This run uses the IHP SG13G2 PDK with a modified .lib file. The gates' delay, capacitance and power values were changed, so the results differ from those of the original IHP SG13G2. The other PDK files (.lef, .gds, wire RC) are unchanged.

--- src/rtl/instruction_fetch_if.sv ---
// Instruction memory request/ack bus between the fetch stage and imem.
interface instruction_fetch_if #(
    parameter int XLEN = 32
);
    logic            imem_req;
    logic [XLEN-1:0] imem_addr;
    logic            imem_ack;
    logic [31:0]     imem_rdata;

    modport master (output imem_req, imem_addr, input imem_ack, imem_rdata);
    modport slave  (input imem_req, imem_addr, output imem_ack, imem_rdata);
endinterface

--- src/rtl/instruction_fetch.sv ---
// Single-outstanding instruction fetch stage: IDLE issues, WAIT collects, HOLD presents
// the buffered word to decode; redirects restart the stream at a word-aligned target.
module instruction_fetch #(
    parameter int              XLEN         = 32,
    parameter logic [XLEN-1:0] RESET_VECTOR = '0
) (
    input  logic                clk,
    input  logic                rst_n,
    input  logic                phase_fetch,
    input  logic                redirect_valid,
    input  logic [XLEN-1:0]     redirect_pc,
    instruction_fetch_if.master imem,
    output logic [31:0]         inst,
    output logic [XLEN-1:0]     curr_pc_fd,
    output logic [XLEN-1:0]     next_pc_fd,
    output logic                inst_misaligned,
    output logic                stall_fetch
);
    localparam logic [31:0] NOP = 32'h0000_0013;

    typedef enum logic [1:0] {IDLE, WAIT, HOLD} state_t;

    state_t          state, state_nxt;
    logic            flush, flush_nxt;
    logic            issue, capture, deliver, done;
    logic            req_q;
    logic [XLEN-1:0] pc, req_addr;
    logic [31:0]     buffer;
    logic            mis_pend;

    always_ff @(posedge clk or negedge rst_n) begin
        if (!rst_n) state <= IDLE;
        else        state <= state_nxt;
    end

    always_comb begin
        state_nxt = state;
        flush_nxt = flush;
        issue     = 1'b0;
        capture   = 1'b0;
        deliver   = 1'b0;
        done      = 1'b0;
        case (state)
            IDLE: begin
                if (!redirect_valid) begin
                    state_nxt = WAIT;
                    issue     = 1'b1;
                end
            end
            WAIT: begin
                if (imem.imem_ack) begin
                    done      = 1'b1;
                    flush_nxt = 1'b0;
                    if (flush || redirect_valid) begin
                        state_nxt = IDLE;
                    end else begin
                        state_nxt = HOLD;
                        capture   = 1'b1;
                    end
                end else if (redirect_valid) begin
                    flush_nxt = 1'b1;
                end
            end
            HOLD: begin
                if (redirect_valid) begin
                    state_nxt = IDLE;
                end else if (phase_fetch) begin
                    state_nxt = IDLE;
                    deliver   = 1'b1;
                end
            end
            default: state_nxt = IDLE;
        endcase
    end

    always_ff @(posedge clk or negedge rst_n) begin
        if (!rst_n) begin
            flush           <= 1'b0;
            req_q           <= 1'b0;
            req_addr        <= RESET_VECTOR;
            pc              <= RESET_VECTOR;
            buffer          <= NOP;
            mis_pend        <= 1'b0;
            inst            <= NOP;
            curr_pc_fd      <= '0;
            next_pc_fd      <= '0;
            inst_misaligned <= 1'b0;
        end else begin
            flush <= flush_nxt;
            if (issue) begin
                req_q    <= 1'b1;
                req_addr <= pc;
            end else if (done) begin
                req_q <= 1'b0;
            end
            if (capture) buffer <= imem.imem_rdata;
            if (redirect_valid) begin
                pc       <= {redirect_pc[XLEN-1:2], 2'b00};
                mis_pend <= |redirect_pc[1:0];
            end else if (deliver) begin
                pc <= pc + XLEN'(4);
            end
            if (deliver) begin
                inst            <= buffer;
                curr_pc_fd      <= pc;
                next_pc_fd      <= pc + XLEN'(4);
                inst_misaligned <= mis_pend;
            end
        end
    end

    // A flushed access keeps presenting its original address until the ack arrives,
    // even though pc already points at the redirect target.
    assign imem.imem_req  = req_q;
    assign imem.imem_addr = flush ? req_addr : pc;
    assign stall_fetch    = (state != HOLD);
endmodule

--- src/flat_wrapper.sv ---
// flat-port wrapper written by rule: the top's interface ports become plain ports
module instruction_fetch_flat 
#(
    parameter int              XLEN         = 32,
    parameter logic [XLEN-1:0] RESET_VECTOR = '0
)
  (clk, rst_n, phase_fetch, redirect_valid, redirect_pc, inst, curr_pc_fd, next_pc_fd, inst_misaligned, stall_fetch, imem_imem_req, imem_imem_addr, imem_imem_ack, imem_imem_rdata);
  instruction_fetch_if #(.XLEN(XLEN)) imem_i ();
  input  logic clk;
  input  logic rst_n;
  input  logic phase_fetch;
  input  logic redirect_valid;
  input  logic [XLEN-1:0] redirect_pc;
  output logic [31:0] inst;
  output logic [XLEN-1:0] curr_pc_fd;
  output logic [XLEN-1:0] next_pc_fd;
  output logic inst_misaligned;
  output logic stall_fetch;
  output wire logic [$bits(imem_i.imem_req)-1:0] imem_imem_req;
  output wire logic [$bits(imem_i.imem_addr)-1:0] imem_imem_addr;
  input wire logic [$bits(imem_i.imem_ack)-1:0] imem_imem_ack;
  input wire logic [$bits(imem_i.imem_rdata)-1:0] imem_imem_rdata;
  assign imem_imem_req = imem_i.imem_req;
  assign imem_imem_addr = imem_i.imem_addr;
  assign imem_i.imem_ack = imem_imem_ack;
  assign imem_i.imem_rdata = imem_imem_rdata;
  instruction_fetch #(.XLEN(XLEN), .RESET_VECTOR(RESET_VECTOR)) u_core (.clk(clk), .rst_n(rst_n), .phase_fetch(phase_fetch), .redirect_valid(redirect_valid), .redirect_pc(redirect_pc), .imem(imem_i), .inst(inst), .curr_pc_fd(curr_pc_fd), .next_pc_fd(next_pc_fd), .inst_misaligned(inst_misaligned), .stall_fetch(stall_fetch));
endmodule
--- config.mk ---
export PLATFORM = ihp-sg13g2
export DESIGN_NAME = instruction_fetch_flat
export DESIGN_NICKNAME = d
export VERILOG_FILES = /design/src/rtl/instruction_fetch_if.sv /design/src/rtl/instruction_fetch.sv /design/src/flat_wrapper.sv
export SDC_FILE = /design/constraint.sdc
export NUM_CORES = 1
export LEC_CHECK = 0
export BUFFER_PORTS_ARGS = -buffer_cell sg13g2_buf_2
export CORE_AREA = 20 20 226 229
export DETAILED_ROUTE_END_ITERATION = 12
export DIE_AREA = 0 0 246 249
export GPL_TIMING_DRIVEN = 0
export HOLD_SLACK_MARGIN = 0.12
export LIB_FILES = /design/modified/sg13g2_stdcell_typ_1p20V_25C.lib
export PLACE_DENSITY = 0.69
export SYNTH_ARGS = -nofsm -noshare
export SYNTH_HDL_FRONTEND = slang
export SYNTH_SLANG_ARGS = --single-unit
--- constraint.sdc ---
create_clock -name clk -period 0.8 [get_ports clk]
set_input_delay 0.16 -clock clk [delete_from_list [all_inputs] [get_ports clk]]
set_output_delay 0.16 -clock clk [all_outputs]
set_load 0.02 [all_outputs]
--- ihp-sg13g2_excerpts/config.mk ---
# Excerpt of ihp-sg13g2/config.mk
# A value set with ?= is a default, which the design's own settings replace.
export DONT_USE_CELLS += \
sg13g2_lgcp_1 \
sg13g2_sighold \
sg13g2_slgcp_1 \
sg13g2_dfrbp_2
export IO_PLACER_V ?= Metal2
export IO_PLACER_H ?= Metal3
export MIN_ROUTING_LAYER    ?= Metal2
export MAX_ROUTING_LAYER    ?= Metal5
--- ihp-sg13g2_excerpts/tech.lef ---
# Excerpt of ihp-sg13g2/lef/sg13g2_tech.lef
LAYER Metal1
  TYPE ROUTING ;
  DIRECTION HORIZONTAL ;
  PITCH 0.42 ;
  WIDTH 0.16 ;
END Metal1
LAYER Metal2
  TYPE ROUTING ;
  DIRECTION VERTICAL ;
  PITCH 0.48 ;
  WIDTH 0.20 ;
END Metal2
LAYER Metal3
  TYPE ROUTING ;
  DIRECTION HORIZONTAL ;
  PITCH 0.42 ;
  WIDTH 0.20 ;
END Metal3
LAYER Metal4
  TYPE ROUTING ;
  DIRECTION VERTICAL ;
  PITCH 0.48 ;
  WIDTH 0.20 ;
END Metal4
LAYER Metal5
  TYPE ROUTING ;
  DIRECTION HORIZONTAL ;
  PITCH 0.42 ;
  WIDTH 0.20 ;
END Metal5
# Excerpt of ihp-sg13g2/lef/sg13g2_stdcell.lef
SITE CoreSite
  CLASS CORE ;
  SIZE 0.48 BY 3.78 ;
END CoreSite
--- ihp-sg13g2_excerpts/setRC.tcl ---
# Excerpt of ihp-sg13g2/setRC.tcl
# kohm/um and pF/um, for estimates until the routed wires are extracted.
set_layer_rc -layer Metal2 -resistance 2.53519E-03 -capacitance 1.69121E-04
set_layer_rc -layer Metal3 -resistance 1.54329E-03 -capacitance 1.82832E-04
set_layer_rc -layer Metal4 -resistance 6.31424E-04 -capacitance 1.66454E-04
set_layer_rc -layer Metal5 -resistance 6.84051E-04 -capacitance 8.57431E-05
set_wire_rc -signal -resistance 2.07259E-03 -capacitance 1.73072E-04
set_wire_rc -clock -resistance 2.48603E-03 -capacitance 1.44812E-04
--- ihp-sg13g2_excerpts/modified/cells.lib ---
/* modified .lib: these are not the original PDK's values */
/* Excerpt of the modified library that the flow read. It holds, for a selection of cell families,
   the type with the most total area after synthesis of the first run. Some cells of the worst setup
   path after synthesis of the first run are included. Some of that path's arcs have their delay
   table, with only the index points near the path's slews and loads. The other tables are samples,
   cut to their first index points. Everything else is left out. */
/* /design/modified/sg13g2_stdcell_typ_1p20V_25C.lib (modified) */
library (sg13g2_stdcell_typ_1p20V_25C) {
  delay_model : table_lookup;
  capacitive_load_unit (1,pf);
  leakage_power_unit : "1pW";
  time_unit : "1ns";
  voltage_unit : "1V";
  nom_voltage : 1.2;
  power_lut_template (POWER_7x7ds1) {
    variable_1 : input_transition_time;
    variable_2 : total_output_net_capacitance;
  }
  lu_table_template (TIMING_DELAY_7x7ds1) {
    variable_1 : input_net_transition;
    variable_2 : total_output_net_capacitance;
  }
  power_lut_template (passive_POWER_7x1ds1) {
    variable_1 : input_transition_time;
  }
  cell (sg13g2_a21o_1) {
    area : 12.7008;
    cell_leakage_power : 253.274;
    pin (X) {
      direction : "output";
      function : "((A1*A2)+B1)";
      timing () {
        related_pin : "A1";
        timing_sense : positive_unate;
        timing_type : combinational;
        cell_rise (TIMING_DELAY_7x7ds1) {
          index_1 ("0.0186, 0.0966, 0.174");
          index_2 ("0.001, 0.0234, 0.039");
          values ( \
            "0.0743072, 0.139343, 0.179835", \
            "0.107312, 0.172462, 0.212935", \
            "0.130702, 0.196886, 0.237389" \
          );
        }
      }
    }
    pin (A1) {
      direction : "input";
      capacitance : 0.00383179;
    }
    pin (A2) {
      direction : "input";
      capacitance : 0.00395835;
    }
    pin (B1) {
      direction : "input";
      capacitance : 0.0037106;
    }
  }
  cell (sg13g2_and4_1) {
    area : 14.5152;
    cell_leakage_power : 372.177;
    pin (X) {
      direction : "output";
      function : "(A*B*C*D)";
      timing () {
        related_pin : "D";
        timing_sense : positive_unate;
        timing_type : combinational;
        cell_rise (TIMING_DELAY_7x7ds1) {
          index_1 ("0.0186, 0.0966, 0.174");
          index_2 ("0.001, 0.0234");
          values ( \
            "0.121512, 0.193588", \
            "0.145829, 0.218238", \
            "0.163688, 0.237007" \
          );
        }
      }
    }
    pin (A) {
      direction : "input";
      capacitance : 0.00293851;
    }
    pin (B) {
      direction : "input";
      capacitance : 0.00309478;
    }
    pin (C) {
      direction : "input";
      capacitance : 0.00308908;
    }
    pin (D) {
      direction : "input";
      capacitance : 0.00309895;
    }
  }
  cell (sg13g2_buf_4) {
    area : 14.5152;
    pin (X) {
      direction : "output";
      function : "A";
      timing () {
        related_pin : "A";
        timing_sense : positive_unate;
        timing_type : combinational;
        cell_fall (TIMING_DELAY_7x7ds1) {
          index_1 ("0.0966, 0.174");
          index_2 ("0.001, 0.0936");
          values ( \
            "0.0589086, 0.0973824", \
            "0.0734698, 0.113174" \
          );
        }
      }
    }
    pin (A) {
      direction : "input";
      capacitance : 0.00370215;
    }
  }
  cell (sg13g2_buf_8) {
    area : 23.5872;
    cell_leakage_power : 1454.65;
    pin (X) {
      direction : "output";
      function : "A";
    }
    pin (A) {
      direction : "input";
      capacitance : 0.00856578;
    }
  }
  cell (sg13g2_dfrbpq_1) {
    area : 48.9888;
    cell_leakage_power : 1031.24;
    pin (Q) {
      direction : "output";
      function : "IQ";
      timing () {
        related_pin : "CLK";
        timing_sense : non_unate;
        timing_type : rising_edge;
        cell_rise (TIMING_DELAY_7x7ds1) {
          index_1 ("0.0186, 0.0966");
          index_2 ("0.001, 0.0234");
          values ( \
            "0.146933, 0.208263", \
            "0.18225, 0.24412" \
          );
        }
      }
    }
    pin (CLK) {
      direction : "input";
      capacitance : 0.00318513;
      internal_power () {
        rise_power (passive_POWER_7x1ds1) {
          index_1 ("0.0186, 0.0966, 0.174");
          values ( \
            "0.0165702, 0.0159907, 0.0160303" \
          );
        }
      }
    }
    pin (D) {
      direction : "input";
      capacitance : 0.00163256;
    }
    pin (RESET_B) {
      direction : "input";
      capacitance : 0.00584966;
    }
    ff (IQ,IQN) {
      clear : "RESET_B'";
      clocked_on : "CLK";
      next_state : "D";
    }
  }
  cell (sg13g2_inv_1) {
    area : 5.4432;
    cell_leakage_power : 102.695;
    pin (Y) {
      direction : "output";
      function : "!(A)";
      timing () {
        related_pin : "A";
        timing_sense : negative_unate;
        timing_type : combinational;
        cell_rise (TIMING_DELAY_7x7ds1) {
          index_1 ("0.0186, 0.0966");
          index_2 ("0.001, 0.0234");
          values ( \
            "0.0176856, 0.0730113", \
            "0.0342567, 0.109546" \
          );
        }
      }
    }
    pin (A) {
      direction : "input";
      capacitance : 0.00424383;
    }
  }
  cell (sg13g2_mux2_1) {
    area : 18.144;
    cell_leakage_power : 527.165;
    pin (X) {
      direction : "output";
      function : "(!S*A0)+(S*A1)";
      timing () {
        related_pin : "A0";
        timing_sense : positive_unate;
        timing_type : combinational;
        cell_rise (TIMING_DELAY_7x7ds1) {
          index_1 ("0.0186, 0.0966, 0.174");
          index_2 ("0.001, 0.0234");
          values ( \
            "0.049768, 0.0942547", \
            "0.0721395, 0.116836", \
            "0.0873632, 0.132622" \
          );
        }
      }
      internal_power () {
        related_pin : "S";
        rise_power (POWER_7x7ds1) {
          index_1 ("0.0186, 0.0966, 0.174");
          index_2 ("0.001, 0.0234");
          values ( \
            "0.0147951, 0.0154155", \
            "0.0146463, 0.0152352", \
            "0.0145954, 0.0150689" \
          );
        }
      }
    }
    pin (A0) {
      direction : "input";
      capacitance : 0.0030308;
    }
    pin (A1) {
      direction : "input";
      capacitance : 0.00314422;
    }
    pin (S) {
      direction : "input";
      capacitance : 0.00550484;
    }
  }
  cell (sg13g2_nand2_1) {
    area : 7.2576;
    cell_leakage_power : 182.803;
    pin (Y) {
      direction : "output";
      function : "!(A*B)";
    }
    pin (A) {
      direction : "input";
      capacitance : 0.0041846;
    }
    pin (B) {
      direction : "input";
      capacitance : 0.00431827;
    }
  }
  cell (sg13g2_nand3_1) {
    area : 9.072;
    pin (Y) {
      direction : "output";
      function : "!(A*B*C)";
      timing () {
        related_pin : "C";
        timing_sense : negative_unate;
        timing_type : combinational;
        cell_rise (TIMING_DELAY_7x7ds1) {
          index_1 ("0.0186, 0.0966");
          index_2 ("0.001, 0.0234");
          values ( \
            "0.0191458, 0.0584954", \
            "0.0376697, 0.0851511" \
          );
        }
      }
    }
    pin (A) {
      direction : "input";
      capacitance : 0.00417567;
    }
    pin (B) {
      direction : "input";
      capacitance : 0.00436376;
    }
    pin (C) {
      direction : "input";
      capacitance : 0.0043198;
    }
  }
  cell (sg13g2_nor3_1) {
    area : 9.072;
    cell_leakage_power : 116.003;
    pin (Y) {
      direction : "output";
      function : "!(A+B+C)";
      timing () {
        related_pin : "A";
        timing_sense : negative_unate;
        timing_type : combinational;
        cell_rise (TIMING_DELAY_7x7ds1) {
          index_1 ("0.0186, 0.0966");
          index_2 ("0.001, 0.0234, 0.039");
          values ( \
            "0.0468276, 0.168117, 0.251407", \
            "0.0624274, 0.18482, 0.268371" \
          );
        }
      }
    }
    pin (A) {
      direction : "input";
      capacitance : 0.0040046;
    }
    pin (B) {
      direction : "input";
      capacitance : 0.00401961;
    }
    pin (C) {
      direction : "input";
      capacitance : 0.00385535;
    }
  }
  cell (sg13g2_o21ai_1) {
    area : 9.072;
    cell_leakage_power : 248.214;
    pin (Y) {
      direction : "output";
      function : "!((A1+A2)*B1)";
      timing () {
        related_pin : "A1";
        timing_sense : negative_unate;
        timing_type : combinational;
        cell_rise (TIMING_DELAY_7x7ds1) {
          index_1 ("0.0186, 0.0966, 0.174");
          index_2 ("0.001, 0.0234");
          values ( \
            "0.0414417, 0.138649", \
            "0.0591159, 0.15874", \
            "0.0706081, 0.175934" \
          );
        }
      }
      internal_power () {
        related_pin : "B1";
        rise_power (POWER_7x7ds1) {
          index_1 ("0.0186, 0.0966, 0.174");
          index_2 ("0.001, 0.0234");
          values ( \
            "0.00300348, 0.00391429", \
            "0.00273149, 0.00349569", \
            "0.00299445, 0.00323915" \
          );
        }
      }
    }
    pin (A1) {
      direction : "input";
      capacitance : 0.00441673;
    }
    pin (A2) {
      direction : "input";
      capacitance : 0.00437619;
    }
    pin (B1) {
      direction : "input";
      capacitance : 0.00420462;
    }
  }
  cell (sg13g2_or4_1) {
    area : 14.5152;
    cell_leakage_power : 312.755;
    pin (X) {
      direction : "output";
      function : "(A+B+C+D)";
      timing () {
        related_pin : "D";
        timing_sense : positive_unate;
        timing_type : combinational;
        cell_fall (TIMING_DELAY_7x7ds1) {
          index_1 ("0.0186, 0.0966");
          index_2 ("0.001, 0.0234");
          values ( \
            "0.105538, 0.170579", \
            "0.124932, 0.190239" \
          );
        }
      }
    }
    pin (A) {
      direction : "input";
      capacitance : 0.0037265;
    }
    pin (B) {
      direction : "input";
      capacitance : 0.0035959;
    }
    pin (C) {
      direction : "input";
      capacitance : 0.00354872;
    }
    pin (D) {
      direction : "input";
      capacitance : 0.0034305;
    }
  }
  cell (sg13g2_tielo) {
    area : 7.2576;
    cell_leakage_power : 116.853;
    pin (L_LO) {
      direction : "output";
      function : "0";
    }
  }
  cell (sg13g2_xnor2_1) {
    area : 14.5152;
    cell_leakage_power : 333.052;
    pin (Y) {
      direction : "output";
      function : "!(A^B)";
      timing () {
        related_pin : "A";
        timing_sense : non_unate;
        timing_type : combinational;
        cell_rise (TIMING_DELAY_7x7ds1) {
          index_1 ("0.0186, 0.0966, 0.174");
          index_2 ("0.001, 0.0234");
          values ( \
            "0.0440608, 0.150996", \
            "0.0663696, 0.177052", \
            "0.0802282, 0.199557" \
          );
        }
      }
    }
    pin (A) {
      direction : "input";
      capacitance : 0.00708346;
    }
    pin (B) {
      direction : "input";
      capacitance : 0.00641127;
    }
  }
}
# results with the modified .lib
* The excerpt's cells in the synthesized netlist of the first run
Cells by type:
- dfrbpq_1 | number 190, area of all instances 9307.9 um^2
- mux2_1 | number 102, area of all instances 1850.7 um^2
- o21ai_1 | number 97, area of all instances 880.0 um^2
- nand2_1 | number 104, area of all instances 754.8 um^2
- nand3_1 | number 48, area of all instances 435.5 um^2
- buf_8 | number 14, area of all instances 330.2 um^2
- or4_1 | number 22, area of all instances 319.3 um^2
- xnor2_1 | number 21, area of all instances 304.8 um^2
- a21o_1 | number 20, area of all instances 254.0 um^2
- nor3_1 | number 26, area of all instances 235.9 um^2
- buf_4 | number 15, area of all instances 217.7 um^2
- inv_1 | number 30, area of all instances 163.3 um^2
- and4_1 | number 7, area of all instances 101.6 um^2
- tielo | number 1, area of all instances 7.3 um^2
- other types (19) | number 153, area of all instances 1500.2 um^2
- all cells | number 850, area of all instances 16663.1 um^2

* Worst setup path after synthesis of the first run, arc by arc
OpenSTA, ideal clock, no wires.
Start of the path: path type reg2reg, launch clock arrival 0.0000 ns
Arc by arc:
- dfrbpq_1 | arc CLK -> Q, edges rise -> rise, slew at the input 0.0000 ns, fanout 1, load capacitance 0.0173 pF, cell delay 0.1831 ns, output arrival 0.1831 ns
- buf_16 | arc A -> X, edges rise -> rise, slew at the input 0.0751 ns, fanout 8, load capacitance 0.0360 pF, cell delay 0.0532 ns, output arrival 0.2364 ns
- and4_1 | arc D -> X, edges rise -> rise, slew at the input 0.0150 ns, fanout 1, load capacitance 0.0087 pF, cell delay 0.1452 ns, output arrival 0.3816 ns
- buf_8 | arc A -> X, edges rise -> rise, slew at the input 0.0527 ns, fanout 5, load capacitance 0.0268 pF, cell delay 0.0487 ns, output arrival 0.4303 ns
- nand4_1 | arc B -> Y, edges rise -> fall, slew at the input 0.0167 ns, fanout 4, load capacitance 0.0138 pF, cell delay 0.1049 ns, output arrival 0.5352 ns
- buf_4 | arc A -> X, edges fall -> fall, slew at the input 0.1123 ns, fanout 10, load capacitance 0.0413 pF, cell delay 0.0787 ns, output arrival 0.6139 ns
- or4_1 | arc D -> X, edges fall -> fall, slew at the input 0.0285 ns, fanout 1, load capacitance 0.0041 pF, cell delay 0.1171 ns, output arrival 0.7310 ns
- nand3_1 | arc C -> Y, edges fall -> rise, slew at the input 0.0351 ns, fanout 1, load capacitance 0.0016 pF, cell delay 0.0242 ns, output arrival 0.7552 ns
End of the path: data arrival time 0.7552 ns, data required time 0.6919 ns, slack -0.0634 ns

# results with the modified .lib
==> flow_summary.html, run 1 <==
<table>
<tr><th>Metric</th><th>Value</th></tr>
<tr><th colspan="2">Finish</th></tr>
<tr><td>Number of fill cells</td><td>1878</td></tr>
<tr><td>Share of cells above drive strength 1</td><td>0.389</td></tr>
<tr><td>Antenna Cells</td><td>0</td></tr>
<tr><td>Final Instance Area</td><td>26300 um2</td></tr>
<tr><td>Area of combinational cells with multiple inputs</td><td>6390 um2</td></tr>
<tr><td>Most frequent standard cell in the layout excluding fill and tap cells</td><td>sg13g2_buf_2</td></tr>
<tr><td>Number of nets at the end of the flow</td><td>1455</td></tr>
<tr><td>Most frequent cells in the layout</td><td>245 x sg13g2_buf_2, 177 x sg13g2_dfrbpq_1, 121 x sg13g2_buf_1, 102 x sg13g2_mux2_1, 97 x sg13g2_o21ai_1</td></tr>
<tr><td>Synth-to-Final Area Change</td><td>57.5%</td></tr>
<tr><td>Sequential cell area</td><td>9330 um2</td></tr>
<tr><th colspan="2">STA</th></tr>
<tr><td>Final Hold Viols</td><td>0</td></tr>
<tr><td>Part of the cycle the worst path needs</td><td>1.20</td></tr>
<tr><td>Max transition margin</td><td>0.906</td></tr>
<tr><td>Slack of the critical path</td><td>-0.163 ns</td></tr>
<tr><td>Max-slew violation count</td><td>0</td></tr>
<tr><td>Unrepaired setup endpoints after global routing</td><td>true</td></tr>
<tr><td>Max Fclk</td><td>about 1000 MHz</td></tr>
<tr><td>Least-Margin Pin Slew</td><td>0.236 ns</td></tr>
<tr><td>Minimum clock period</td><td>0.963 ns</td></tr>
<tr><td>Worst clock skew</td><td>0.00352 ns</td></tr>
<tr><td>Final-report setup violation count</td><td>149</td></tr>
<tr><td>Max-fanout violation count</td><td>1</td></tr>
<tr><th colspan="2">CTS</th></tr>
<tr><td>Number of buffers on the longest clock path</td><td>3</td></tr>
<tr><td>CTS tree</td><td>built</td></tr>
<tr><td>Sink count of the clock tree</td><td>190</td></tr>
<tr><td>Clock buffer count from CTS</td><td>49</td></tr>
<tr><td>Number of H-tree branching levels</td><td>5</td></tr>
<tr><td>Clock-pin slew on the worst setup and hold paths</td><td>0.02 ns</td></tr>
<tr><td>Clock network latency to the later pin of the worst-skew pair</td><td>0.21 ns</td></tr>
<tr><td>Buffer cell driving the clock tree root</td><td>sg13g2_buf_8</td></tr>
<tr><th colspan="2">Power and ir drop</th></tr>
<tr><td>Worst voltage drop across the vdd grid</td><td>roughly 0.045 V</td></tr>
<tr><td>Power Dens Cells</td><td>2130 nW/um2</td></tr>
<tr><td>Power share of the clock group</td><td>0.231</td></tr>
<tr><td>Sw frac</td><td>0.183</td></tr>
<tr><td>Switching power total</td><td>10.2 mW</td></tr>
<tr><td>P_leak</td><td>between 2000 and 3000 nW</td></tr>
<tr><td>Combinational Power Share</td><td>0.272</td></tr>
<tr><td>Total Power</td><td>~56 mW</td></tr>
<tr><td>Register share of total power</td><td>0.497</td></tr>
<tr><td>Internal power contribution</td><td>~46 mW</td></tr>
<tr><th colspan="2">Floorplan</th></tr>
<tr><td>Number of well-tap cells placed</td><td>0</td></tr>
<tr><td>Chip Width</td><td>around 250 um</td></tr>
<tr><td>Number of placed I/O pins</td><td>200</td></tr>
<tr><td>Effective utilization at floorplan</td><td>0.397</td></tr>
<tr><td>Std-Cell Rows</td><td>54</td></tr>
<tr><td>Placeable core region</td><td>roughly 42000 um2</td></tr>
<tr><td>Die outline height</td><td>249 um</td></tr>
<tr><td>Die Area</td><td>61300 um2</td></tr>
<tr><th colspan="2">Run status</th></tr>
<tr><td>Violated checks</td><td>fanout limit, setup timing</td></tr>
<tr><td>Result of the run</td><td>complete, but fails checks</td></tr>
<tr><th colspan="2">Setup path</th></tr>
<tr><td>Data required time at the worst endpoint</td><td>0.89 ns</td></tr>
<tr><td>Depth of the worst register-to-register path</td><td>10</td></tr>
<tr><td>Worst R2R Start</td><td>u_core.pc[6]$_DFFE_PN0P_</td></tr>
<tr><td>Kind of start point of the critical path</td><td>register</td></tr>
<tr><td>Critical path origin</td><td>u_core.pc[6]$_DFFE_PN0P_</td></tr>
<tr><td>Peak fanout along the critical path</td><td>4</td></tr>
<tr><td>Critical Path Sink Type</td><td>register</td></tr>
<tr><td>Setup slack, reg-to-reg</td><td>-0.16 ns</td></tr>
<tr><td>Crit Path Category</td><td>register to register</td></tr>
<tr><td>Arrival time of the worst setup path</td><td>1.05 ns</td></tr>
<tr><td>Crit Reg-Reg Endpoint</td><td>u_core.pc[15]$_DFFE_PN0P_</td></tr>
<tr><th colspan="2">Hold path</th></tr>
<tr><td>Start point of the worst min-delay path</td><td>redirect_pc[20]</td></tr>
<tr><td>Class of the tightest hold or removal check</td><td>input pin to register</td></tr>
<tr><td>Worst hold path stage count</td><td>3</td></tr>
<tr><td>Worst Hold Path EP</td><td>u_core.pc[20]$_DFFE_PN0P_</td></tr>
<tr><th colspan="2">Place</th></tr>
<tr><td>Number of port buffers</td><td>roughly 190</td></tr>
<tr><td>Placed wire-length estimate</td><td>33700 um</td></tr>
<tr><td>Instance area at placement</td><td>19100 um2</td></tr>
<tr><td>Global placer's final weighted congestion</td><td>0.559</td></tr>
<tr><th colspan="2">Synth</th></tr>
<tr><td>Flip-flop and latch count after synthesis</td><td>190</td></tr>
<tr><td>Netlist area before placement</td><td>16700 um2</td></tr>
<tr><td>Avg Cell Area, Syn</td><td>19.6 um2</td></tr>
<tr><td>Post-synthesis cell count</td><td>850</td></tr>
<tr><td>Synth warn</td><td>1</td></tr>
<tr><td>Distinct cell type count of the synthesized netlist</td><td>33</td></tr>
<tr><td>Most used flip-flop cell after synthesis</td><td>sg13g2_dfrbpq_1</td></tr>
<tr><td>Share of synthesized area occupied by flip-flops and latches</td><td>0.559</td></tr>
<tr><th colspan="2">GRT</th></tr>
<tr><td>Total Routing Usage GR</td><td>0.103</td></tr>
<tr><td>Number of antenna violations at the first check in global routing</td><td>0</td></tr>
<tr><td>First-pass GRT wire length</td><td>roughly 70000 um</td></tr>
<tr><td>Maximum number of pins on one net before global-route repair</td><td>17</td></tr>
<tr><td>Number of global-route vias before repair</td><td>8648</td></tr>
<tr><td>Congestion Overflow GR</td><td>0</td></tr>
<tr><th colspan="2">Routing</th></tr>
<tr><td>Number of nets with antenna violations after detailed routing</td><td>0</td></tr>
<tr><td>Via-per-instance ratio</td><td>~6.5</td></tr>
<tr><td>Total number of vias</td><td>8951</td></tr>
<tr><td>Count of routing violations after the opening detailed-route iteration</td><td>roughly 590</td></tr>
<tr><td>DR WL Metal4</td><td>3590 um</td></tr>
<tr><td>Metal3 routed wirelength</td><td>around 21000 um</td></tr>
<tr><td>Total wire length</td><td>~51000 um</td></tr>
<tr><td>Metal2 wire length</td><td>26200 um</td></tr>
<tr><td>First-pass iteration count of the detailed router</td><td>5</td></tr>
<tr><td>Routed wirelength normalized by instance count</td><td>36.7 um</td></tr>
<tr><td>Number of remaining DRC errors</td><td>0</td></tr>
<tr><th colspan="2">Job</th></tr>
<tr><td>Maxcap violations</td><td>0</td></tr>
</table>
stage by stage:
| step | TNS (ns) | setup WS (ns) | hold slack (ns) | std cells | utilization |
|---|---|---|---|---|---|
| after floorplan | -0.126 | -0.0338 | 0.221 | 855 | - |
| after global placement | -228.48 | -1.19 | 0.235 | 1047 | 0.440 |
| after detailed placement | -71.24 | -0.539 | 0.236 | 1131 | 0.455 |
| after CTS | -7.11 | -0.127 | 0.121 | 1334 | 0.598 |
| after global routing | -14.45 | -0.208 | 0.121 | 1387 | 0.626 |
| final | -9.65 | -0.163 | 0.132 | 1387 | 0.626 |
what timing repair did:
action,in CTS,in global routing
resized for setup,347,133
hold buffers,59,2
hold endpoints to repair,58,2
endpoints found under the setup margin,227,214
setup buffers,96,69
pin swaps,94,80
worst max-delay path: stages, from the launching register on:
cell and delay [ns]:
sg13g2_dfrbpq_1 0.17, sg13g2_buf_8 0.04, sg13g2_and4_2 0.18, sg13g2_buf_8 0.06, sg13g2_buf_8 0.04, sg13g2_nand3b_1 0.06, sg13g2_buf_4 0.06, sg13g2_buf_2 0.05
sg13g2_buf_8 0.04, sg13g2_o21ai_1 0.08, sg13g2_nand3_1 0.07
power groups by stage:
| stage | Combinational, mW | Clock (mW) | Sequential, mW |
|---|---|---|---|
| floorplan | 5.48 | 0 | 28.4 |
| global placement | 10.6 | 0 | 27.7 |
| detailed placement | 10.9 | 0 | 27.7 |
| CTS | 14.5 | 12.9 | 27.7 |
| global route | 15.9 | 13.4 | 28.1 |
| finish | 15.2 | 12.9 | 27.8 |
worst max-delay path by stage:
stage | to | slack [ns] | depth (start not counted)
detailed placement | u_core.curr_pc_fd[22]$_DFFE_PN0P_ | -0.54 | 11
finish | u_core.pc[15]$_DFFE_PN0P_ | -0.16 | 10
CTS | u_core.next_pc_fd[28]$_DFFE_PN0P_ | -0.13 | 7
global placement | u_core.buffer[5]$_DFFE_PN0P_ | -1.19 | 1
floorplan | u_core.next_pc_fd[19]$_DFFE_PN0P_ | -0.03 | 7
global route | u_core.next_pc_fd[30]$_DFFE_PN0P_ | -0.21 | 9
sequential cells by signal (all words and copies together), names as in the netlist:
signal and flops:
u_core.mis_pend 1, u_core.pc 30, u_core.curr_pc_fd 30, u_core.inst_misaligned 1
u_core.state 2, u_core.req_addr 30, u_core.flush 1, u_core.inst 32
u_core.imem.imem_req 1, u_core.next_pc_fd 30, u_core.buffer 32
kinds of logic after synthesis:
family          Yosys count  synth area share
buf+inv                 124            0.0787
other cells               1          0.000436
xor+xnor                 24            0.0209
mux                     104             0.113
compound gates          127            0.0745
simple gates            280             0.153
flops                   190             0.559
Yosys cell counts, types with 2 or more instances:
master | number | area, um2
sg13g2_a21o_1 | 20 | 254
sg13g2_nand4_1 | 21 | 229
sg13g2_or2_1 | 2 | 18.1
sg13g2_buf_4 | 15 | 218
sg13g2_and3_1 | 2 | 25.4
sg13g2_mux2_1 | 102 | 1850
sg13g2_nor2_1 | 25 | 181
sg13g2_and2_1 | 4 | 36.3
sg13g2_buf_2 | 29 | 263
sg13g2_a22oi_1 | 9 | 97.6
sg13g2_or4_1 | 22 | 319
sg13g2_o21ai_1 | 97 | 880
sg13g2_buf_8 | 14 | 330
sg13g2_buf_16 | 2 | 90.7
sg13g2_xor2_1 | 3 | 43.5
sg13g2_buf_1 | 34 | 247
sg13g2_xnor2_1 | 21 | 305
sg13g2_nand2_1 | 104 | 755
sg13g2_and4_1 | 7 | 102
sg13g2_nor4_1 | 9 | 98.0
sg13g2_nor2b_1 | 2 | 18.1
sg13g2_nand3_1 | 48 | 435
sg13g2_nand3b_1 | 4 | 50.8
sg13g2_mux2_2 | 2 | 39.9
sg13g2_inv_1 | 30 | 163
sg13g2_nor3_1 | 26 | 236
sg13g2_dfrbpq_1 | 190 | 9310
metal layers:
layer,GRT usage,part of all wire,vias to the layer above
Metal2,0.265,0.51,4320
Metal1,-,-,4181
Metal4,0.00453,0.070,8
Metal3,0.154,0.41,442
Metal5,0,0.00043,-
layout make-up:
class | count | area share
buffer | 82 | 0.0620
clock buffer | 52 | 0.0587
sequential | 190 | 0.355
tie | 6 | 0.00166
inverter | 30 | 0.00760
multi-input combinational | 535 | 0.244
timing repair buffer | 492 | 0.271
Power figures use the tool's default switching activity.
==> run 2: changes to the inputs <==
--- a/config.mk
+++ b/config.mk
@@ -12,7 +12,8 @@
 export GPL_TIMING_DRIVEN = 0
 export HOLD_SLACK_MARGIN = 0.12
 export LIB_FILES = /design/modified/sg13g2_stdcell_typ_1p20V_25C.lib
-export PLACE_DENSITY = 0.69
+export PLACE_DENSITY = 0.68
+export SETUP_SLACK_MARGIN = 0.02
 export SYNTH_ARGS = -nofsm -noshare
 export SYNTH_HDL_FRONTEND = slang
 export SYNTH_SLANG_ARGS = --single-unit
# results with the modified .lib
==> run 2 against run 1 <==
The run still ends with fanout limit, setup timing unresolved. Sequential cell count unchanged. Sequential share of layout area shrank 1.3 points. Register-to-register slack about the same. Critical path depth is 1 lower. Highest routed layer is now Metal4.
==> flow_summary.html, run 2 (synthesis gave the netlist of run 1 again) <==
<table>
<tr><th>Metric</th><th>Value</th></tr>
<tr><th colspan="2">Setup path</th></tr>
<tr><td>Cell with the largest stage delay on the worst path</td><td>sg13g2_dfrbpq_2</td></tr>
<tr><td>Critical path origin</td><td>u_core.pc[4]$_DFFE_PN0P_</td></tr>
<tr><td>Kind of start point of the critical path</td><td>register</td></tr>
<tr><td>Worst R2R Start</td><td>u_core.pc[4]$_DFFE_PN0P_</td></tr>
<tr><td>Top cell family by delay on the critical path</td><td>simple AND/OR/NAND/NOR gates</td></tr>
<tr><td>CP dominant cell by count</td><td>sg13g2_buf_16</td></tr>
<tr><td>Peak fanout along the critical path</td><td>7</td></tr>
<tr><td>Data required time at the worst endpoint</td><td>around 0.9 ns</td></tr>
<tr><td>Critical Path Sink Type</td><td>register</td></tr>
<tr><td>Maximum single-stage delay on the critical path</td><td>0.18 ns</td></tr>
<tr><td>Crit Path Category</td><td>register to register</td></tr>
<tr><td>Series of cell instances along the critical path</td><td>buf_16 -&gt; and4_1 -&gt; buf_8 -&gt; nand4_1 -&gt; buf_4 -&gt; buf_16 -&gt; buf_2 -&gt; or4_1 -&gt; nand3_1</td></tr>
<tr><td>CP bufs+invs</td><td>5</td></tr>
<tr><td>Arrival time of the worst setup path</td><td>1.07 ns</td></tr>
<tr><th colspan="2">CTS</th></tr>
<tr><td>Buffer cell driving the clock tree root</td><td>sg13g2_buf_8</td></tr>
<tr><td>Clock buffer count from CTS</td><td>49</td></tr>
<tr><td>Number of H-tree branching levels</td><td>5</td></tr>
<tr><td>Clock-pin slew on the worst setup and hold paths</td><td>0.02 ns</td></tr>
<tr><td>Clock network latency to the later pin of the worst-skew pair</td><td>0.21 ns</td></tr>
<tr><td>CTS tree</td><td>built</td></tr>
<tr><td>Sink count of the clock tree</td><td>190</td></tr>
<tr><td>Number of buffers on the longest clock path</td><td>3</td></tr>
<tr><th colspan="2">Finish</th></tr>
<tr><td>Number of nets at the end of the flow</td><td>roughly 1500</td></tr>
<tr><td>Area of combinational cells with multiple inputs</td><td>around 6400 um2</td></tr>
<tr><td>Number of fill cells</td><td>about 1800</td></tr>
<tr><td>Synth-to-Final Area Change</td><td>63.2%</td></tr>
<tr><td>Sequential cell area</td><td>9320 um2</td></tr>
<tr><td>Registers with the most flip-flops</td><td>u_core.buffer x32, u_core.inst x32</td></tr>
<tr><td>Most frequent standard cell in the layout excluding fill and tap cells</td><td>sg13g2_buf_2</td></tr>
<tr><td>Share of cells above drive strength 1</td><td>0.379</td></tr>
<tr><td>End-of-flow core utilization</td><td>0.649</td></tr>
<tr><td>Antenna Cells</td><td>0</td></tr>
<tr><td>Most frequent cells in the layout</td><td>236 x sg13g2_buf_2, 181 x sg13g2_dfrbpq_1, 154 x sg13g2_buf_1, 115 x sg13g2_buf_8, 102 x sg13g2_mux2_1</td></tr>
<tr><th colspan="2">STA</th></tr>
<tr><td>Max transition margin</td><td>0.907</td></tr>
<tr><td>Worst clock skew</td><td>0.00722 ns</td></tr>
<tr><td>Final Hold Viols</td><td>0</td></tr>
<tr><td>Max-slew violation count</td><td>0</td></tr>
<tr><td>Unrepaired setup endpoints after global routing</td><td>true</td></tr>
<tr><td>Minimum clock period</td><td>0.971 ns</td></tr>
<tr><td>Max Fclk</td><td>approximately 1000 MHz</td></tr>
<tr><td>Part of the cycle the worst path needs</td><td>1.21</td></tr>
<tr><td>Max-fanout violation count</td><td>1</td></tr>
<tr><td>Slack of the critical path</td><td>-0.171 ns</td></tr>
<tr><td>Least-Margin Pin Slew</td><td>between 0.2 and 0.25 ns</td></tr>
<tr><td>Final-report setup violation count</td><td>173</td></tr>
<tr><th colspan="2">Routing</th></tr>
<tr><td>DR WL Metal4</td><td>roughly 3400 um</td></tr>
<tr><td>Via-per-instance ratio</td><td>approximately 6.4</td></tr>
<tr><td>Count of routing violations after the opening detailed-route iteration</td><td>around 670</td></tr>
<tr><td>Number of remaining DRC errors</td><td>0</td></tr>
<tr><td>Metal3 routed wirelength</td><td>22300 um</td></tr>
<tr><td>First-pass iteration count of the detailed router</td><td>5</td></tr>
<tr><td>Total wire length</td><td>53300 um</td></tr>
<tr><td>Number of nets with antenna violations after detailed routing</td><td>0</td></tr>
<tr><td>Routed wirelength normalized by instance count</td><td>37.0 um</td></tr>
<tr><td>Total number of vias</td><td>9251</td></tr>
<tr><td>Metal2 wire length</td><td>27500 um</td></tr>
<tr><th colspan="2">Power and ir drop</th></tr>
<tr><td>Sw frac</td><td>0.184</td></tr>
<tr><td>Worst voltage drop across the vdd grid</td><td>approximately 0.044 V</td></tr>
<tr><td>Switching power total</td><td>10.5 mW</td></tr>
<tr><td>Power Dens Cells</td><td>2090 nW/um2</td></tr>
<tr><td>P_leak</td><td>between 2000 and 3000 nW</td></tr>
<tr><td>Power share of the clock group</td><td>0.228</td></tr>
<tr><td>Register share of total power</td><td>0.490</td></tr>
<tr><td>Internal power contribution</td><td>46.3 mW</td></tr>
<tr><td>Total Power</td><td>56.8 mW</td></tr>
<tr><td>Combinational Power Share</td><td>0.282</td></tr>
<tr><th colspan="2">Floorplan</th></tr>
<tr><td>Std-Cell Rows</td><td>54</td></tr>
<tr><td>Number of placed I/O pins</td><td>200</td></tr>
<tr><td>Die outline height</td><td>249 um</td></tr>
<tr><td>Effective utilization at floorplan</td><td>0.397</td></tr>
<tr><td>Placeable core region</td><td>~42000 um2</td></tr>
<tr><td>Die Area</td><td>61300 um2</td></tr>
<tr><td>Number of well-tap cells placed</td><td>0</td></tr>
<tr><td>Chip Width</td><td>246 um</td></tr>
<tr><th colspan="2">GRT</th></tr>
<tr><td>Number of antenna violations at the first check in global routing</td><td>0</td></tr>
<tr><td>Congestion Overflow GR</td><td>0</td></tr>
<tr><td>Maximum number of pins on one net before global-route repair</td><td>17</td></tr>
<tr><td>Number of global-route vias before repair</td><td>8754</td></tr>
<tr><td>Total Routing Usage GR</td><td>0.103</td></tr>
<tr><td>First-pass GRT wire length</td><td>70600 um</td></tr>
<tr><th colspan="2">Place</th></tr>
<tr><td>Placed wire-length estimate</td><td>33700 um</td></tr>
<tr><td>Number of port buffers</td><td>192</td></tr>
<tr><td>Global placer's final weighted congestion</td><td>0.577</td></tr>
<tr><td>Placement-stage worst setup slack</td><td>-0.535 ns</td></tr>
<tr><th colspan="2">Job</th></tr>
<tr><td>Maxcap violations</td><td>0</td></tr>
<tr><th colspan="2">Run status</th></tr>
<tr><td>Violated checks</td><td>fanout limit, setup timing</td></tr>
<tr><td>Result of the run</td><td>complete, but fails checks</td></tr>
<tr><th colspan="2">Hold path</th></tr>
<tr><td>Start point of the worst min-delay path</td><td>redirect_pc[20]</td></tr>
<tr><td>Class of the tightest hold or removal check</td><td>input pin to register</td></tr>
</table>
run 2: final cells by class:
cell class | count | area share
flip-flops and latches | 190 | 0.343
clock buffers | 51 | 0.0564
plain buffers | 88 | 0.0659
repair buffers | 540 | 0.292
inverters | 30 | 0.00694
multi-input cells | 535 | 0.235
tie cells | 6 | 0.00160
run 2: worst min-delay path: stages:
cell            delay [ns]
sg13g2_buf_2          0.04
sg13g2_a22oi_1        0.06
sg13g2_nand3_1        0.03
run 2: metal layers:
metal   share of wire  GRT usage  vias to the layer above
Metal5              0          0                        -
Metal2           0.52      0.261                     4468
Metal3           0.42      0.160                      497
Metal1              -          -                     4286
Metal4          0.064    0.00324                        0
run 2: metrics by stage:
step / cells / instance area (um2) / hold slack, ns / setup TNS (ns)
after CTS: 1357 / 25700 / 0.121 / -9.57
after detailed placement: 1132 / 19100 / 0.237 / -61.63
after global routing: 1440 / 27200 / 0.123 / -19.16
after floorplan: 855 / 16700 / 0.221 / -0.116
after global placement: 1047 / 18500 / 0.234 / -231.54
final: 1440 / 27200 / 0.136 / -12.43
run 2: path summary, 6_finish.rpt:
path	endpoint	slack, ns	depth (start not counted)
min in group asynchronous	u_core.req_addr[6]$_DFFE_PN0P_	0.26	2
setup / recovery	u_core.next_pc_fd[20]$_DFFE_PN0P_	-0.17	9
setup reg to reg	u_core.next_pc_fd[20]$_DFFE_PN0P_	-0.17	9
hold reg to reg	u_core.curr_pc_fd[13]$_DFFE_PN0P_	0.24	2
max in group asynchronous	u_core.next_pc_fd[27]$_DFFE_PN0P_	0.08	5
hold / removal	u_core.pc[20]$_DFFE_PN0P_	0.14	3
run 2: timing repair:
item / CTS / global route
hold buffers: 60 / 0
pin swaps: 100 / 78
resized for setup: 361 / 122
setup buffers: 120 / 96
hold endpoints to repair: 59 / 0
endpoints found under the setup margin: 208 / 197
run 2: power by group through the flow:
| stage | clock [mW] | combinational (mW) | sequential (mW) |
|---|---|---|---|
| after floorplan | 0 | 5.49 | 28.4 |
| after global placement | 0 | 10.7 | 27.6 |
| after detailed placement | 0 | 11.0 | 27.7 |
| after CTS | 12.9 | 14.8 | 27.7 |
| after global routing | 13.3 | 16.7 | 28.0 |
| final | 13.0 | 16.0 | 27.8 |
==> run 3: changes to the inputs <==
--- a/config.mk
+++ b/config.mk
@@ -5,14 +5,16 @@
 export SDC_FILE = /design/constraint.sdc
 export NUM_CORES = 1
 export LEC_CHECK = 0
+export ABC_AREA = 1
 export BUFFER_PORTS_ARGS = -buffer_cell sg13g2_buf_2
-export CORE_AREA = 20 20 226 229
+export CORE_AREA = 20 20 214 217
+export CTS_BUF_LIST = sg13g2_buf_4
 export DETAILED_ROUTE_END_ITERATION = 12
-export DIE_AREA = 0 0 246 249
+export DIE_AREA = 0 0 234 237
 export GPL_TIMING_DRIVEN = 0
 export HOLD_SLACK_MARGIN = 0.12
 export LIB_FILES = /design/modified/sg13g2_stdcell_typ_1p20V_25C.lib
-export PLACE_DENSITY = 0.68
+export PLACE_DENSITY = 0.69
 export SETUP_SLACK_MARGIN = 0.02
 export SYNTH_ARGS = -nofsm -noshare
 export SYNTH_HDL_FRONTEND = slang
# results with the modified .lib
==> run 3 against run 2 <==
The flow still finishes with violations (fanout limit, setup timing). Clock power down 51%. Register-to-register slack worse by 0.08 ns. Die area down 9.5%. Combinational power down 7%. Final cell count down 8.8%. Clock skew about the same. Global-route usage down 1.2 points. Sequential power about the same. Total power down 13%. Synthesized cell count down 1.4%. Critical path type unchanged. Largest cell class is now flip-flops and latches. Highest routed layer unchanged.
==> flow_summary.html, run 3 <==
<table>
<tr><th>Metric</th><th>Value</th></tr>
<tr><th colspan="2">Synth</th></tr>
<tr><td>Most numerous cell in the Yosys netlist</td><td>sg13g2_nand2_1</td></tr>
<tr><td>Flip-flop and latch count after synthesis</td><td>190</td></tr>
<tr><td>Netlist area before placement</td><td>roughly 15000 um2</td></tr>
<tr><td>Combinational family with the most area after synthesis</td><td>simple AND/OR/NAND/NOR gates</td></tr>
<tr><td>Synth warn</td><td>1</td></tr>
<tr><td>Avg Cell Area, Syn</td><td>between 15 and 20 um2</td></tr>
<tr><td>Multiplexer share of the synthesized area</td><td>0.0418</td></tr>
<tr><td>Post-synthesis simple-gate area fraction</td><td>0.166</td></tr>
<tr><td>Xor/xnor cell area share of the yosys netlist</td><td>0</td></tr>
<tr><td>Post-synthesis cell count</td><td>~840</td></tr>
<tr><td>Synth area leaders</td><td>sg13g2_dfrbpq_1 63%, sg13g2_nand2_1 10%, sg13g2_o21ai_1 8.4%</td></tr>
<tr><td>Share of synthesized area occupied by flip-flops and latches</td><td>0.631</td></tr>
<tr><td>Distinct cell type count of the synthesized netlist</td><td>24</td></tr>
<tr><td>Most used flip-flop cell after synthesis</td><td>sg13g2_dfrbpq_1</td></tr>
<tr><td>Largest area contributor in the synthesized netlist</td><td>sg13g2_dfrbpq_1</td></tr>
<tr><td>Compound-cell area share of the yosys netlist</td><td>0.102</td></tr>
<tr><td>Area share of the largest cell type after synthesis</td><td>0.631</td></tr>
<tr><td>Most frequent cells after synthesis</td><td>211 x sg13g2_nand2_1, 190 x sg13g2_dfrbpq_1, 137 x sg13g2_o21ai_1</td></tr>
<tr><th colspan="2">Finish</th></tr>
<tr><td>Antenna Cells</td><td>0</td></tr>
<tr><td>End-of-flow core utilization</td><td>0.595</td></tr>
<tr><td>Number of fill cells</td><td>1885</td></tr>
<tr><td>Most frequent cells in the layout</td><td>215 x sg13g2_buf_2, 184 x sg13g2_dfrbpq_1, 166 x sg13g2_nand2_1, 137 x sg13g2_o21ai_1, 99 x sg13g2_buf_1</td></tr>
<tr><td>Most frequent standard cell in the layout excluding fill and tap cells</td><td>sg13g2_buf_2</td></tr>
<tr><td>Final Instance Area</td><td>22200 um2</td></tr>
<tr><td>Number of nets at the end of the flow</td><td>~1400</td></tr>
<tr><td>Registers with the most flip-flops</td><td>u_core.buffer x32, u_core.inst x32</td></tr>
<tr><td>Synth-to-Final Area Change</td><td>50.4%</td></tr>
<tr><td>Share of cells above drive strength 1</td><td>0.353</td></tr>
<tr><td>Number of cells in the finished layout apart from fillers</td><td>1314</td></tr>
<tr><th colspan="2">STA</th></tr>
<tr><td>Worst clock skew</td><td>0.00740 ns</td></tr>
<tr><td>Final Hold Viols</td><td>0</td></tr>
<tr><td>Least-Margin Pin Slew</td><td>roughly 0.21 ns</td></tr>
<tr><td>Max-fanout violation count</td><td>1</td></tr>
<tr><td>Worst Hold Margin</td><td>0.206 ns</td></tr>
<tr><td>Minimum clock period</td><td>1.05 ns</td></tr>
<tr><td>Slack of the critical path</td><td>-0.252 ns</td></tr>
<tr><td>Unrepaired setup endpoints after global routing</td><td>true</td></tr>
<tr><td>Final-report setup violation count</td><td>between 70 and 80</td></tr>
<tr><td>Max Fclk</td><td>950 MHz</td></tr>
<tr><td>Part of the cycle the worst path needs</td><td>1.32</td></tr>
<tr><td>Max transition margin</td><td>0.915</td></tr>
<tr><td>Max-slew violation count</td><td>0</td></tr>
<tr><th colspan="2">Setup path</th></tr>
<tr><td>Critical Path Sink Type</td><td>register</td></tr>
<tr><td>Crit Path Category</td><td>register to register</td></tr>
<tr><td>Arrival time of the worst setup path</td><td>between 1 and 1.5 ns</td></tr>
<tr><td>Kind of start point of the critical path</td><td>register</td></tr>
<tr><td>Data required time at the worst endpoint</td><td>about 0.90 ns</td></tr>
<tr><td>Peak fanout along the critical path</td><td>6</td></tr>
<tr><th colspan="2">Floorplan</th></tr>
<tr><td>Number of well-tap cells placed</td><td>0</td></tr>
<tr><td>Number of placed I/O pins</td><td>200</td></tr>
<tr><td>Die outline height</td><td>237 um</td></tr>
<tr><td>Die Area</td><td>55500 um2</td></tr>
<tr><td>Std-Cell Rows</td><td>51</td></tr>
<tr><td>Chip Width</td><td>234 um</td></tr>
<tr><td>Effective utilization at floorplan</td><td>0.396</td></tr>
<tr><td>Placeable core region</td><td>between 30000 and 40000 um2</td></tr>
<tr><th colspan="2">Run status</th></tr>
<tr><td>Result of the run</td><td>complete, but fails checks</td></tr>
<tr><td>Violated checks</td><td>fanout limit, setup timing</td></tr>
<tr><th colspan="2">CTS</th></tr>
<tr><td>CTS tree</td><td>built</td></tr>
<tr><td>Clock-pin slew on the worst setup and hold paths</td><td>0.03 ns</td></tr>
<tr><td>Buffer cell driving the clock tree root</td><td>sg13g2_buf_4</td></tr>
<tr><td>Number of buffers on the longest clock path</td><td>3</td></tr>
<tr><td>Clock buffer count from CTS</td><td>49</td></tr>
<tr><td>Clock network latency to the later pin of the worst-skew pair</td><td>0.22 ns</td></tr>
<tr><td>Sink count of the clock tree</td><td>190</td></tr>
<tr><td>Number of H-tree branching levels</td><td>5</td></tr>
<tr><th colspan="2">GRT</th></tr>
<tr><td>Number of global-route vias before repair</td><td>7744</td></tr>
<tr><td>Number of antenna violations at the first check in global routing</td><td>0</td></tr>
<tr><td>Congestion Overflow GR</td><td>0</td></tr>
<tr><td>Maximum number of pins on one net before global-route repair</td><td>17</td></tr>
<tr><td>First-pass GRT wire length</td><td>roughly 57000 um</td></tr>
<tr><td>Total Routing Usage GR</td><td>0.0916</td></tr>
<tr><th colspan="2">Routing</th></tr>
<tr><td>DR WL Metal4</td><td>1210 um</td></tr>
<tr><td>Metal2 wire length</td><td>20800 um</td></tr>
<tr><td>Routed wirelength normalized by instance count</td><td>30.3 um</td></tr>
<tr><td>Number of remaining DRC errors</td><td>0</td></tr>
<tr><td>Metal3 routed wirelength</td><td>about 18000 um</td></tr>
<tr><td>Total number of vias</td><td>7478</td></tr>
<tr><td>Count of routing violations after the opening detailed-route iteration</td><td>327</td></tr>
<tr><td>Total wire length</td><td>39900 um</td></tr>
<tr><td>First-pass iteration count of the detailed router</td><td>4</td></tr>
<tr><td>Via-per-instance ratio</td><td>between 5 and 6</td></tr>
<tr><td>Number of nets with antenna violations after detailed routing</td><td>0</td></tr>
<tr><th colspan="2">Place</th></tr>
<tr><td>Number of port buffers</td><td>192</td></tr>
<tr><td>Instance area at placement</td><td>17100 um2</td></tr>
<tr><td>Global placer's final weighted congestion</td><td>0.534</td></tr>
<tr><td>Dpl cells</td><td>roughly 1100</td></tr>
<tr><td>Placed wire-length estimate</td><td>29100 um</td></tr>
<tr><th colspan="2">Hold path</th></tr>
<tr><td>Class of the tightest hold or removal check</td><td>input pin to register</td></tr>
<tr><th colspan="2">Power and ir drop</th></tr>
<tr><td>Power Dens Cells</td><td>2220 nW/um2</td></tr>
<tr><td>P_leak</td><td>2320 nW</td></tr>
<tr><td>Worst voltage drop across the vdd grid</td><td>0.0445 V</td></tr>
<tr><th colspan="2">Job</th></tr>
<tr><td>Maxcap violations</td><td>0</td></tr>
</table>
[run 3: cell count changes after synthesis, moves of 22 or more]
cell	change
sg13g2_or4_1	-22
sg13g2_o21ai_1	+40
sg13g2_mux2_1	-68
sg13g2_nand2_1	+107
sg13g2_inv_1	+53
sg13g2_buf_2	-29
[run 3: cell type report]
type                       instances  area, um2  area share
timing repair buffer             421       5560       0.250
clock buffer                      53        769      0.0347
tie                                6       43.5     0.00196
sequential                       190       9320       0.420
inverter                          85        512      0.0231
buffer                            50       1120      0.0506
multi-input combinational        509       4870       0.219
[run 3: cell families (layout without fill, tap and decap cells)]
| kind of cell | count (synthesis) | count (layout) |
|---|---|---|
| AND/OR/NAND/NOR | 312 | 312 |
| flip-flops | 190 | 190 |
| AO/OA/AOI/OAI | 163 | 163 |
| buffers and inverters | 138 | 609 |
| multiplexers | 34 | 34 |
| other | 1 | 6 |
[run 3: what timing repair did]
action,in CTS,in global routing
gates resized for setup,179,198
endpoints found under the hold margin,66,0
endpoints found under the setup margin,223,219
pin swaps,29,46
setup buffers,45,50
hold buffers,67,0
[run 3: metrics by stage]
stage	setup WS [ns]	power (mW)	TNS, ns
CTS	-0.251	48.0	-11.07
global placement	-1.17	37.6	-251.59
detailed placement	-0.602	38.1	-75.36
global route	-0.298	50.7	-16.26
floorplan	-0.298	33.3	-8.19
finish	-0.252	49.2	-10.14
[run 3: worst paths after layout]
path | from | slack, ns | endpoint | cells past startpoint
min in group asynchronous | rst_n | 0.28 | u_core.next_pc_fd[18]$_DFFE_PN0P_ | 3
setup / recovery | u_core.pc[4]$_DFFE_PN0P_ | -0.25 | u_core.next_pc_fd[18]$_DFFE_PN0P_ | 14
max in group asynchronous | rst_n | 0.08 | u_core.next_pc_fd[10]$_DFFE_PN0P_ | 6
hold reg to reg | u_core.curr_pc_fd[16]$_DFFE_PN0P_ | 0.24 | u_core.curr_pc_fd[16]$_DFFE_PN0P_ | 2
setup reg to reg | u_core.pc[4]$_DFFE_PN0P_ | -0.25 | u_core.next_pc_fd[18]$_DFFE_PN0P_ | 14
hold / removal | phase_fetch | 0.21 | u_core.pc[4]$_DFFE_PN0P_ | 5
[run 3: worst max-delay path, cell delays in order, from the launching register on]
cell	delay [ns]
sg13g2_dfrbpq_2	0.19
sg13g2_inv_4	0.04
sg13g2_nor3_2	0.06
sg13g2_nand4_1	0.06
sg13g2_buf_2	0.05
sg13g2_nor3_2	0.07
sg13g2_buf_1	0.05
sg13g2_buf_2	0.04
sg13g2_buf_8	0.04
sg13g2_nand2_2	0.04
sg13g2_nor2_2	0.06
sg13g2_nand3_1	0.08
sg13g2_nand2_1	0.03
sg13g2_nand3_1	0.08
sg13g2_o21ai_1	0.04
[run 3: routing by layer]
| metal | vias up | GRT usage | part of all wire |
|---|---|---|---|
| Metal1 | 3822 | - | - |
| Metal2 | 3507 | 0.222 | 0.52 |
| Metal3 | 149 | 0.149 | 0.45 |
| Metal4 | 0 | 0.00304 | 0.030 |
| Metal5 | - | 0 | 0 |
[run 3: where the power goes]
| group | internal [mW] | switching (mW) | total (mW) |
|---|---|---|---|
| Sequential | 26.5 | 1.45 | 28.0 |
| Combinational | 9.02 | 5.76 | 14.8 |
| Clock | 3.93 | 2.48 | 6.41 |
| Total | 39.5 | 9.69 | 49.2 |
